$ cat config.mk
export PLATFORM = ihp-sg13g2
export DESIGN_NAME = id_ex_operand_stage
export DESIGN_NICKNAME = d
export VERILOG_FILES = /design/src/rtl/id_ex_operand_stage.sv
export SDC_FILE = /design/constraint.sdc
export NUM_CORES = 1
export LEC_CHECK = 0
export BUFFER_PORTS_ARGS = -buffer_cell sg13g2_buf_2
export CAP_MARGIN = 20
export CELL_PAD_IN_SITES_DETAIL_PLACEMENT = 0
export CELL_PAD_IN_SITES_GLOBAL_PLACEMENT = 2
export CORE_ASPECT_RATIO = 0.8
export CORE_MARGIN = 22
export CORE_UTILIZATION = 32
export DETAILED_ROUTE_END_ITERATION = 10
export PLACE_DENSITY_LB_ADDON = 0.12
export SYNTH_ARGS = -nofsm -noshare
export SYNTH_HDL_FRONTEND = slang
export SYNTH_SLANG_ARGS = --single-unit
$ cat constraint.sdc
create_clock -name clk -period 2.96 [get_ports clk]
set_clock_uncertainty 0.1 [all_clocks]
set_input_delay 0.148 -clock clk [delete_from_list [all_inputs] [get_ports clk]]
set_output_delay 0.148 -clock clk [all_outputs]
set_load 0.005 [all_outputs]
$ cat src/rtl/id_ex_operand_stage.sv
// ID/EX operand stage: resolves rs1/rs2 through EX/MEM and MEM/WB bypasses,
// interlocks on unresolved producers, and registers operands/control into ID/EX.
module id_ex_operand_stage #(
    parameter int XLEN = 32,
    parameter int RA   = 5
) (
    input  logic            clk,
    input  logic            Rst,
    input  logic            IF_ID_valid,
    input  logic [RA-1:0]   IF_ID_rs1,
    input  logic [RA-1:0]   IF_ID_rs2,
    input  logic            IF_ID_uses_rs1,
    input  logic            IF_ID_uses_rs2,
    input  logic [XLEN-1:0] IF_ID_dout_rs1,
    input  logic [XLEN-1:0] IF_ID_dout_rs2,
    input  logic [RA-1:0]   IF_ID_rd,
    input  logic            IF_ID_regwrite,
    input  logic            IF_ID_memread,
    input  logic [RA-1:0]   EX_MEM_rd,
    input  logic            EX_MEM_regwrite,
    input  logic            EX_MEM_memread,
    input  logic [XLEN-1:0] EX_MEM_alures,
    input  logic [RA-1:0]   MEM_WB_rd,
    input  logic            MEM_WB_regwrite,
    input  logic [XLEN-1:0] WB_res,
    input  logic            flush,
    input  logic            stall_cnt_load_i,
    input  logic [31:0]     stall_cnt_load_val_i,
    output logic            stall_id,
    output logic            ID_EX_valid,
    output logic [XLEN-1:0] ID_EX_rs1_val,
    output logic [XLEN-1:0] ID_EX_rs2_val,
    output logic [RA-1:0]   ID_EX_rd,
    output logic            ID_EX_regwrite,
    output logic            ID_EX_memread,
    output logic [31:0]     stall_count
);

    logic            idExValid_q,    idExValid_d;
    logic [XLEN-1:0] idExRs1_q,      idExRs1_d;
    logic [XLEN-1:0] idExRs2_q,      idExRs2_d;
    logic [RA-1:0]   idExRd_q,       idExRd_d;
    logic            idExRegwrite_q, idExRegwrite_d;
    logic            idExMemread_q,  idExMemread_d;
    logic [31:0]     stallCount_q,   stallCount_d;
    logic [XLEN-1:0] rs1Sel, rs2Sel;
    logic            hzRs1, hzRs2;

    // Youngest producer wins; loads in MEM cannot forward, they interlock instead.
    function automatic logic [XLEN-1:0] selectOperand(input logic [RA-1:0] a,
                                                      input logic [XLEN-1:0] d);
        if (a == '0)
            return '0;
        if (EX_MEM_regwrite && !EX_MEM_memread && EX_MEM_rd == a)
            return EX_MEM_alures;
        if (MEM_WB_regwrite && MEM_WB_rd == a)
            return WB_res;
        return d;
    endfunction

    function automatic logic hazard(input logic [RA-1:0] a, input logic uses);
        return IF_ID_valid && uses && (a != '0) &&
               ((idExValid_q && idExRegwrite_q && idExRd_q == a) ||
                (EX_MEM_regwrite && EX_MEM_memread && EX_MEM_rd == a));
    endfunction

    always_comb begin
        rs1Sel = selectOperand(IF_ID_rs1, IF_ID_dout_rs1);
        rs2Sel = selectOperand(IF_ID_rs2, IF_ID_dout_rs2);
        hzRs1  = hazard(IF_ID_rs1, IF_ID_uses_rs1);
        hzRs2  = hazard(IF_ID_rs2, IF_ID_uses_rs2);
    end

    assign stall_id = (hzRs1 || hzRs2) && !flush;

    // Flush and stall both leave a bubble; the held IF/ID instruction retries next cycle.
    always_comb begin
        idExValid_d    = 1'b0;
        idExRs1_d      = '0;
        idExRs2_d      = '0;
        idExRd_d       = '0;
        idExRegwrite_d = 1'b0;
        idExMemread_d  = 1'b0;
        if (!(flush || stall_id)) begin
            idExValid_d    = IF_ID_valid;
            idExRs1_d      = rs1Sel;
            idExRs2_d      = rs2Sel;
            idExRd_d       = IF_ID_rd;
            idExRegwrite_d = IF_ID_regwrite && IF_ID_valid;
            idExMemread_d  = IF_ID_memread && IF_ID_valid;
        end
        stallCount_d = stallCount_q;
        if (stall_cnt_load_i)
            stallCount_d = stall_cnt_load_val_i;
        else if (stall_id && stallCount_q != 32'hFFFF_FFFF)
            stallCount_d = stallCount_q + 32'd1;
    end

    always_ff @(posedge clk) begin
        if (Rst) begin
            idExValid_q    <= 1'b0;
            idExRs1_q      <= '0;
            idExRs2_q      <= '0;
            idExRd_q       <= '0;
            idExRegwrite_q <= 1'b0;
            idExMemread_q  <= 1'b0;
            stallCount_q   <= '0;
        end else begin
            idExValid_q    <= idExValid_d;
            idExRs1_q      <= idExRs1_d;
            idExRs2_q      <= idExRs2_d;
            idExRd_q       <= idExRd_d;
            idExRegwrite_q <= idExRegwrite_d;
            idExMemread_q  <= idExMemread_d;
            stallCount_q   <= stallCount_d;
        end
    end

    assign ID_EX_valid    = idExValid_q;
    assign ID_EX_rs1_val  = idExRs1_q;
    assign ID_EX_rs2_val  = idExRs2_q;
    assign ID_EX_rd       = idExRd_q;
    assign ID_EX_regwrite = idExRegwrite_q;
    assign ID_EX_memread  = idExMemread_q;
    assign stall_count    = stallCount_q;

endmodule

==> results.py, run 1 <==
metrics = {
    "outcome": {
        "status": "finished, violations left",
        "violations": "fanout limit",
    },
    "cells_and_area": {
        "fin_cells": 1322,
        "syn2layout_area_growth_pct": 47.2,
        "drive_above_1_share": 0.250,
        "finalNetCount": 1513,
        "n_antenna_cell": 0,
        "fin_area_um2": 17100,
    },
    "clocking": {
        "cts_buffers": 17,
        "cts_root_buffer": "buf_8",
        "cts.sink_count": 104,
        "clk_latency_ns": 0.30,
        "cts_tree": "done",
        "clkTransAtPathRegs_ns": 0.03,
        "htreeDepth": 4,
        "cts_setup_buffers": 0,
        "clock_path_buffers": 2,
    },
    "worst_hold_path": {
        "hp-class": "in -> reg",
    },
    "critical_path": {
        "worst_setup_path_start_kind": "register",
        "end_kind": "primary output",
        "crit_path_max_fanout": 8,
        "crit_family": "simple AND/OR/NAND/NOR gates",
        "critical_path.slowest_cell": "or3_1",
        "cp.arrival_ns": 1.90,
        "cp.required_ns": 2.71,
        "crit_buf_inv": 3,
        "slowest_delay_ns": 0.27,
        "r2r_slack_ns": 0.87,
        "critical_path_class": "reg -> out",
        "cp_cell_sequence": "xor2_1 > nor4_1 > a22oi_1 > or3_1 > and2_1 > inv_2 > buf_1 > buf_2",
    },
    "synth": {
        "synth_most_common_cell": "dfrbpq_1",
        "netlist_area_um2": 11600,
        "yosysWarnings": 1,
        "yosys.area.top_type_share": 0.438,
        "synth_area_leaders": "dfrbpq_1, nand3_1, o21ai_1",
        "ys_types": 35,
        "ys_seq_elements": 104,
        "ys_seq_area_frac": 0.438,
        "synthTopCellsByCount": "dfrbpq_1, nand3_1, nand2_1",
        "ys.flop_type": "dfrbpq_1",
        "yosys.area.top_type": "dfrbpq_1",
        "synthCells": 806,
        "avgSynthCellArea_um2": 14.4,
    },
    "global_routing": {
        "overflow": 0,
        "grt.total_usage": 0.0922,
        "grt_pass1_vias": 7543,
        "antenna_found_initial": 0,
        "grt_start_max_net_pins": 17,
        "grt_pass1_wl_um": 55900,
    },
    "drt": {
        "num_vias": 6945,
        "drc_errors": 0,
        "vias_per_cell": 5.25,
        "routedWlPerCell_um": 29.2,
        "wl_um": 38600,
        "wl_metal3_um": 18300,
        "metal2_length_um": 19600,
        "drt_iter0_drc": 256,
        "wl_metal4_um": 751,
        "drtPass1Iterations": 5,
        "ant_nets": 0,
    },
    "timing": {
        "worst_pin_slew_ns": 0.444,
        "rsz0062_at_grt": "false",
        "fin_crit_sh": 0.724,
        "relSlewSlack": 0.823,
        "hold_viol_final": 0,
        "setup_viol": 0,
        "worst_slack_ns": 0.816,
        "fmax_mhz": 466,
        "drv_fanout": 1,
        "drv_slew": 0,
        "tns_ns": 0,
        "period_minus_slack_ns": 2.14,
    },
    "placement": {
        "placed_cell_area_um2": 15000,
        "dp_cells": 1217,
        "pre_cts_slack_ns": 0.921,
        "gp_congestion": 0.600,
        "dp_hpwl_um": 32100,
        "numPortBuffers": 301,
    },
    "power_and_ir_drop": {
        "intPower_w": 0.00304,
        "irDropWorstVdd_mv": 1.94,
        "power_frac_comb": 0.120,
        "p_seq_frac": 0.541,
        "p_clk_frac": 0.339,
        "total_power_w": 0.00373,
        "power_leakage_nw": 1230,
        "swShare": 0.182,
        "p_switching_w": 0.000680,
        "power-per-cell-area_nw_per_um2": 217,
    },
    "floorplan": {
        "die_area_um2": 55200,
        "start_util": 0.328,
        "tap_cells": 0,
        "core_area_um2": 35400,
        "die_x_um": 257,
        "die_h_um": 215,
        "ioPinCount": 302,
        "num_rows": 44,
    },
    "flow_run": {
        "cap_violations": 0,
    },
}
stage by stage:
stage	utilization	hold slack, ns
floorplan	-	0.135
global placement	0.424	0.198
detailed placement	0.424	0.199
CTS	0.483	0.000568
global route	0.483	0.00395
finish	0.483	0.0237
repair_timing:
item,CTS,global route
hold buffers,80,0
hold endpoints to repair,99,0
gates resized for setup,0,0
power by group through the flow:
stage | logic (W) | registers (W) | clock network, W
6_report | 0.000447 | 0.00202 | 0.00126
3_5_place_dp | 0.000379 | 0.00203 | 0
4_1_cts | 0.000448 | 0.00202 | 0.00130
2_1_floorplan | 0.000169 | 0.00203 | 0
5_1_grt | 0.000494 | 0.00202 | 0.00134
3_3_place_gp | 0.000381 | 0.00203 | 0
state kept, by name, indices dropped and copies added, names as in the netlist:
| signal | cells |
|---|---|
| ID_EX_rd | 5 |
| ID_EX_regwrite | 1 |
| ID_EX_rs1_val | 32 |
| ID_EX_memread | 1 |
| ID_EX_valid | 1 |
| ID_EX_rs2_val | 32 |
| stall_count | 32 |
logic make-up after synthesis:
logic type | Yosys count | share of synthesized area
AO/OA/AOI/OAI | 121 | 0.101
buffers and inverters | 77 | 0.0583
other | 1 | 0.000624
XOR/XNOR | 34 | 0.0424
AND/OR/NAND/NOR | 468 | 0.358
flip-flops | 104 | 0.438
multiplexers | 1 | 0.00156
final timing paths:
check                                startpoint                 to  depth (start not counted)
worst max-delay path                ID_EX_rd[2]           stall_id                          8
worst min-delay path                 WB_res[19]  ID_EX_rs2_val[19]                          5
worst max register to register   stall_count[0]    stall_count[17]                          9
worst min register to register  stall_count[25]    stall_count[25]                          2
area by class of cell:
type,instances,area (um2)
clock buffers,17,749
clock inverters,8,43.5
fillers,2224,18300
inverters,11,61.7
multi-input cells,624,5860
flip-flops and latches,104,5090
tie cells,104,755
repair buffers,454,4570
cells in the final DEF (no fill, tap or decap), types with 4 or more instances in the layout:
master / instances
nand3b_1: 4
and2_1: 19
inv_1: 18
nor4_2: 4
a22oi_1: 5
dfrbpq_1: 104
tiehi: 104
nand2b_1: 68
or2_1: 12
nand2_1: 92
buf_16: 16
and3_1: 7
nor4_1: 22
xor2_1: 28
nand4_1: 19
nand3_1: 98
a21o_1: 6
nor2b_1: 8
xnor2_1: 6
buf_2: 304
nor3_1: 7
a21oi_1: 21
and4_1: 13
o21ai_1: 80
a221oi_1: 7
nor2_1: 90
buf_1: 70
dlygate4sd3_1: 80
routing by layer:
layer / share of wire / vias up / GRT usage
Metal1: - / 3759 / -
Metal2: 0.51 / 3091 / 0.215
Metal3: 0.47 / 95 / 0.158
Metal4: 0.019 / 0 / 0.00160
Metal5: 0 / - / 0
worst reg2reg max path, stage by stage (launching register included):
cell	delay, ns
dfrbpq_1	0.23
nand4_1	0.32
nor3_2	0.33
and2_1	0.16
and2_2	0.13
a21oi_2	0.08
buf_1	0.18
buf_1	0.17
and4_1	0.14
nor4_2	0.11
(Power assumes the default switching activity.)
==> run 2: changes to the inputs <==
--- a/config.mk
+++ b/config.mk
@@ -5,13 +5,14 @@
 export SDC_FILE = /design/constraint.sdc
 export NUM_CORES = 1
 export LEC_CHECK = 0
+export ABC_AREA = 1
 export BUFFER_PORTS_ARGS = -buffer_cell sg13g2_buf_2
 export CAP_MARGIN = 20
 export CELL_PAD_IN_SITES_DETAIL_PLACEMENT = 0
 export CELL_PAD_IN_SITES_GLOBAL_PLACEMENT = 2
 export CORE_ASPECT_RATIO = 0.8
 export CORE_MARGIN = 22
-export CORE_UTILIZATION = 32
+export CORE_UTILIZATION = 26
 export DETAILED_ROUTE_END_ITERATION = 10
 export PLACE_DENSITY_LB_ADDON = 0.12
 export SYNTH_ARGS = -nofsm -noshare
==> constraint.sdc (replaced) <==
create_clock -name clk -period 1.92 [get_ports clk]
set_clock_uncertainty 0.1 [all_clocks]
set_input_delay 0.096 -clock clk [delete_from_list [all_inputs] [get_ports clk]]
set_output_delay 0.096 -clock clk [all_outputs]
set_load 0.005 [all_outputs]
==> results.py, run 2 <==
metrics = {
    "synth": {
        "yosys.area.top_type": "dfrbpq_1",
        "ys_types": 28,
        "netlist_area_um2": 11800,
        "synth_area_leaders": "dfrbpq_1, nand2_1, o21ai_1",
        "yosys.area.top_type_share": 0.433,
        "ys.flop_type": "dfrbpq_1",
        "synth_most_common_cell": "nand2_1",
        "ys_seq_area_frac": 0.433,
        "avgSynthCellArea_um2": 13.5,
        "synthCells": 871,
        "yosysWarnings": 1,
        "synthTopCellsByCount": "nand2_1, dfrbpq_1, o21ai_1",
        "ys_seq_elements": 104,
    },
    "global_routing": {
        "grt_start_max_net_pins": 17,
        "grt.total_usage": 0.0853,
        "antenna_found_initial": 0,
        "grt_pass1_vias": 8571,
        "overflow": 0,
        "grt_pass1_wl_um": 63000,
    },
    "timing": {
        "tns_ns": -30.60,
        "worst_slack_ns": -0.991,
        "drv_slew": 0,
        "setup_viol": 32,
        "drv_fanout": 1,
        "period_minus_slack_ns": 2.91,
        "hold_viol_final": 0,
        "rsz0062_at_grt": "true",
        "fmax_mhz": 344,
        "fin_crit_sh": 1.52,
        "worst_pin_slew_ns": 0.312,
        "relSlewSlack": 0.876,
    },
    "power_and_ir_drop": {
        "power-per-cell-area_nw_per_um2": 293,
        "irDropWorstVdd_mv": 6.42,
        "power_leakage_nw": 1650,
    },
    "floorplan": {
        "die_area_um2": 66000,
        "start_util": 0.262,
        "die_h_um": 234,
        "tap_cells": 0,
        "num_rows": 50,
        "ioPinCount": 302,
        "core_area_um2": 44900,
        "die_x_um": 282,
    },
    "clocking": {
        "clk_latency_ns": 0.30,
        "cts_buffers": 17,
        "cts_root_buffer": "buf_8",
        "htreeDepth": 4,
        "clkTransAtPathRegs_ns": 0.03,
        "cts.sink_count": 104,
        "cts_tree": "done",
        "clock_path_buffers": 2,
    },
    "drt": {
        "drc_errors": 0,
        "routedWlPerCell_um": 26.2,
        "ant_nets": 0,
        "wl_metal4_um": 962,
        "wl_metal3_um": 20100,
        "vias_per_cell": 4.82,
        "drt_iter0_drc": 265,
        "wl_um": 42800,
        "drtPass1Iterations": 4,
        "metal2_length_um": 21800,
        "num_vias": 7891,
    },
    "outcome": {
        "violations": "fanout limit, setup timing",
        "status": "finished, violations left",
    },
    "cells_and_area": {
        "fillers": 2919,
        "mostFrequentLayoutCells": "buf_2, nand2_1, dlygate4sd3_1",
        "regArea_um2": 5100,
        "fin_cells": 1637,
        "finalNetCount": 1821,
        "n_antenna_cell": 0,
        "syn2layout_area_growth_pct": 74.5,
        "drive_above_1_share": 0.265,
        "layout_commonest_cell": "buf_2",
        "multi_input_area_um2": 5680,
    },
    "placement": {
        "numPortBuffers": 301,
        "dp_hpwl_um": 33700,
        "pre_cts_slack_ns": -0.808,
        "gp_congestion": 0.601,
        "dp_cells": 1350,
    },
    "critical_path": {
        "worst_setup_path_start_kind": "register",
        "cp.required_ns": 1.99,
        "critical_path_class": "reg -> reg",
        "r2r_cells": 21,
        "end_kind": "register",
        "cp.arrival_ns": 2.98,
        "crit_path_max_fanout": 8,
    },
    "worst_hold_path": {
        "hp-class": "in -> reg",
        "whs_path_depth": 5,
    },
    "flow_run": {
        "cap_violations": 0,
    },
}
-- run 2: changes by cell type in the layout (fill, tap and decap cells not counted), sizes merged, moves of 14 or more --
cell and delta:
o21ai +14, nand2b -52, a21oi +75, buf +127, dlygate4sd3 +111, nor4 -22, nand2 +166, inv +73
xor2 -21, nor2 -50, and2 -20, nand3 -51
-- run 2: cell type report --
cell class | count | share of cell area
clock buffers | 24 | 0.0390
tie cells | 104 | 0.0368
inverters | 84 | 0.0229
flip-flops and latches | 104 | 0.249
multi-input cells | 628 | 0.277
repair buffers | 685 | 0.374
clock inverters | 8 | 0.00212
-- run 2: cell families (layout without fill, tap and decap cells) --
group	Yosys count	after routing	synth area share
and+or+nand+nor	409	409	0.286
AOI/OAI and AO/OA	196	196	0.164
buffers and inverters	138	801	0.0880
DFF	104	104	0.433
xor gates and xnor gates	23	23	0.0284
other	1	104	0.000617
-- run 2: per-layer routing --
layer / vias to the layer above / part of all wire / global-route usage
Metal3: 111 / 0.47 / 0.145
Metal4: 2 / 0.022 / 0.000923
Metal2: 3469 / 0.51 / 0.201
Metal1: 4309 / - / -
Metal5: - / 0.00033 / 0
-- run 2: stage by stage --
stage	total power (W)	cell area, um2	hold slack, ns	util
finish	0.00601	20500	0.0177	0.457
detailed placement	0.00373	15800	0.149	0.351
floorplan	0.00339	12500	0.0852	-
global placement	0.00373	15800	0.150	0.351
global route	0.00625	20500	0.0247	0.457
CTS	0.00607	20300	0.000642	0.452
-- run 2: final timing paths --
kind | start | to | slack (ns)
setup / recovery | stall_count[0] | stall_count[10] | -0.99
hold / removal | WB_res[20] | ID_EX_rs1_val[20] | 0.02
setup reg to reg | stall_count[0] | stall_count[10] | -0.99
hold reg to reg | stall_count[31] | stall_count[31] | 0.23
-- run 2: where the power goes --
part | switching [W] | internal [W]
Combinational | 0.000378 | 0.000525
Clock | 0.000723 | 0.00130
Sequential | 0.0000306 | 0.00305
-- run 2: what timing repair did --
| item | in CTS | in global routing |
|---|---|---|
| hold buffers | 190 | 1 |
| setup endpoints to repair | 32 | 34 |
| pin swaps | 13 | 25 |
| gates cloned | 0 | 0 |
| setup buffers | 58 | 12 |
| resized for setup | 16 | 19 |
| hold endpoints to repair | 104 | 2 |
-- run 2: critical path, stage by stage, from the launching register on --
cell and delay [ns]:
dfrbpq_2 0.19, nand2_2 0.07, nor3_2 0.13, nand4_1 0.17
nor3_2 0.15, nand4_1 0.17, nor3_2 0.15, buf_1 0.10
nand4_1 0.10, buf_2 0.11, nor3_2 0.13, nand4_1 0.11
buf_2 0.11, nor3_2 0.10, nand4_1 0.16, nor3_2 0.13
nand4_1 0.13, nand2_2 0.10, buf_8 0.12, buf_16 0.08
nand3_1 0.10, a21oi_2 0.08
==> run 3: changes to the inputs <==
--- a/config.mk
+++ b/config.mk
@@ -12,7 +12,7 @@
 export CELL_PAD_IN_SITES_GLOBAL_PLACEMENT = 2
 export CORE_ASPECT_RATIO = 0.8
 export CORE_MARGIN = 22
-export CORE_UTILIZATION = 26
+export CORE_UTILIZATION = 31
 export DETAILED_ROUTE_END_ITERATION = 10
 export PLACE_DENSITY_LB_ADDON = 0.12
 export SYNTH_ARGS = -nofsm -noshare
==> constraint.sdc (replaced) <==
create_clock -name clk -period 3.4 [get_ports clk]
set_clock_uncertainty 0.1 [all_clocks]
set_input_delay 0.17 -clock clk [delete_from_list [all_inputs] [get_ports clk]]
set_output_delay 0.17 -clock clk [all_outputs]
set_load 0.005 [all_outputs]
==> results.py, run 3 (synthesis results as in run 2) <==
metrics = {
    "outcome": {
        "status": "finished, violations left",
        "violations": "fanout limit",
    },
    "critical_path": {
        "end_kind": "register",
        "r2r-start": "stall_count[0]",
        "critical_path.slowest_cell": "dfrbpq_1",
        "rr_endpoint": "stall_count[1]",
        "crit_path_max_fanout": 6,
        "r2r_cells": 21,
        "cp.required_ns": 3.47,
        "worst_setup_path_start_kind": "register",
        "cp.arrival_ns": 3.14,
        "critical_path_class": "reg -> reg",
        "crit_buf_inv": 5,
        "slowest_delay_ns": 0.24,
        "cp_cell_sequence": "nand2_2 > nor3_2 > nand4_1 > buf_2 > nor3_2 > nand4_1 > nor3_2 > nand4_1 > buf_2 > nor3_2 > nand4_1 > buf_2 > nor3_2 > nand4_1 > nor3_2 > nand4_1 > nand2_2 > buf_1 > buf_1 > nand3_1 > a21oi_2",
        "r2r_slack_ns": 0.33,
        "crit_family": "simple AND/OR/NAND/NOR gates",
    },
    "clocking": {
        "htreeDepth": 4,
        "cts_tree": "done",
        "clkTransAtPathRegs_ns": 0.03,
        "cts_buffers": 17,
        "clock_path_buffers": 2,
        "cts.sink_count": 104,
        "cts_root_buffer": "buf_8",
        "clk_latency_ns": 0.30,
    },
    "drt": {
        "vias_per_cell": 5.05,
        "metal2_length_um": 19000,
        "num_vias": 6939,
        "wl_metal4_um": 390,
        "drt_iter0_drc": 244,
        "ant_nets": 0,
        "drtPass1Iterations": 4,
        "drc_errors": 0,
        "routedWlPerCell_um": 27.4,
        "wl_metal3_um": 18300,
        "wl_um": 37700,
    },
    "cells_and_area": {
        "multi_input_area_um2": 5620,
        "drive_above_1_share": 0.285,
        "postLayoutCoreUtil": 0.454,
        "fillers": 2430,
        "n_antenna_cell": 0,
        "fin_area_um2": 16800,
        "fin_cells": 1375,
        "regArea_um2": 5090,
        "finalNetCount": 1566,
        "syn2layout_area_growth_pct": 42.9,
        "mostFrequentLayoutCells": "buf_2, nand2_1, dfrbpq_1, tiehi, o21ai_1",
        "layout_commonest_cell": "buf_2",
    },
    "global_routing": {
        "antenna_found_initial": 0,
        "overflow": 0,
        "grt_pass1_vias": 7433,
        "grt_start_max_net_pins": 17,
        "grt.total_usage": 0.0863,
        "grt_pass1_wl_um": 54800,
    },
    "power_and_ir_drop": {
        "power_leakage_nw": 1330,
        "intPower_w": 0.00261,
        "p_clk_frac": 0.341,
        "power-per-cell-area_nw_per_um2": 190,
        "p_seq_frac": 0.544,
        "power_frac_comb": 0.115,
        "irDropWorstVdd_mv": 5.22,
        "swShare": 0.184,
        "total_power_w": 0.00320,
        "p_switching_w": 0.000588,
    },
    "placement": {
        "pre_cts_slack_ns": 0.147,
        "numPortBuffers": 301,
        "dp_cells": 1301,
        "gp_congestion": 0.607,
        "placed_cell_area_um2": 15300,
        "dp_hpwl_um": 32000,
    },
    "worst_hold_path": {
        "hp-class": "in -> reg",
        "whs_path_depth": 5,
        "hold_end": "ID_EX_rs2_val[27]",
        "hp-start": "IF_ID_dout_rs2[27]",
    },
    "timing": {
        "setup_viol": 0,
        "hold_viol_final": 0,
        "period_minus_slack_ns": 3.07,
        "relSlewSlack": 0.763,
        "worst_slack_ns": 0.331,
        "fin_crit_sh": 0.903,
        "drv_fanout": 1,
        "drv_slew": 0,
        "worst_pin_slew_ns": 0.595,
        "fmax_mhz": 326,
    },
    "floorplan": {
        "die_h_um": 218,
        "num_rows": 45,
        "start_util": 0.318,
        "tap_cells": 0,
        "die_area_um2": 57100,
        "ioPinCount": 302,
        "die_x_um": 262,
        "core_area_um2": 37000,
    },
    "flow_run": {
        "cap_violations": 0,
    },
}
==> run 3: cell types whose count changed in the layout (fill, tap and decap cells not counted), sizes merged <==
cell	previous run	this run
dlygate4sd3	191	43
buf	518	404
==> run 3: tightest hold or removal path, stage by stage <==
cell and delay (ns):
buf_2 0.06, nand2_1 0.04, o21ai_1 0.05, nand2_1 0.04
a21oi_1 0.05
==> run 3: worst max path at each step <==
stage,from,end,cells past startpoint
2_1_floorplan,stall_count[0],stall_count[15],18
3_3_place_gp,stall_count[0],stall_count[30],18
3_5_place_dp,stall_count[0],stall_count[30],18
4_1_cts,stall_count[0],stall_count[30],18
5_1_grt,stall_count[0],stall_count[21],21
6_report,stall_count[0],stall_count[1],21
==> run 3: cell type report <==
type,count,area share
Multi-Input combinational cell,628,0.335
Inverter,84,0.0280
Clock inverter,8,0.00259
Tie cell,104,0.0449
Sequential cell,104,0.303
Clock buffer,17,0.0446
Timing Repair Buffer,430,0.242
==> run 3: what timing repair did <==
action	in CTS	in global routing
setup endpoints to repair	0	32
hold buffers	43	0
gates resized for setup	0	1
setup buffers	0	6
endpoints found under the hold margin	76	0
==> run 3: per-layer routing <==
metal,vias up,global-route usage,part of all wire
Metal1,3785,-,-
Metal3,60,0.154,0.49
Metal5,-,0,0
Metal4,0,0.000380,0.010
Metal2,3094,0.195,0.50
==> run 3: per-stage QoR <==
stage          setup TNS, ns  hold slack, ns
3_5_place_dp               0           0.198
5_1_grt              -0.0125          0.0128
3_3_place_gp               0           0.194
6_report                   0          0.0354
2_1_floorplan              0           0.159
4_1_cts                    0         0.00267
==> run 3: power by group through the flow <==
stage / clock (W) / sequential [W] / combinational (W)
floorplan: 0 / 0.00175 / 0.000158
global placement: 0 / 0.00176 / 0.000336
detailed placement: 0 / 0.00176 / 0.000335
CTS: 0.00112 / 0.00174 / 0.000369
global route: 0.00117 / 0.00174 / 0.000409
finish: 0.00109 / 0.00174 / 0.000367
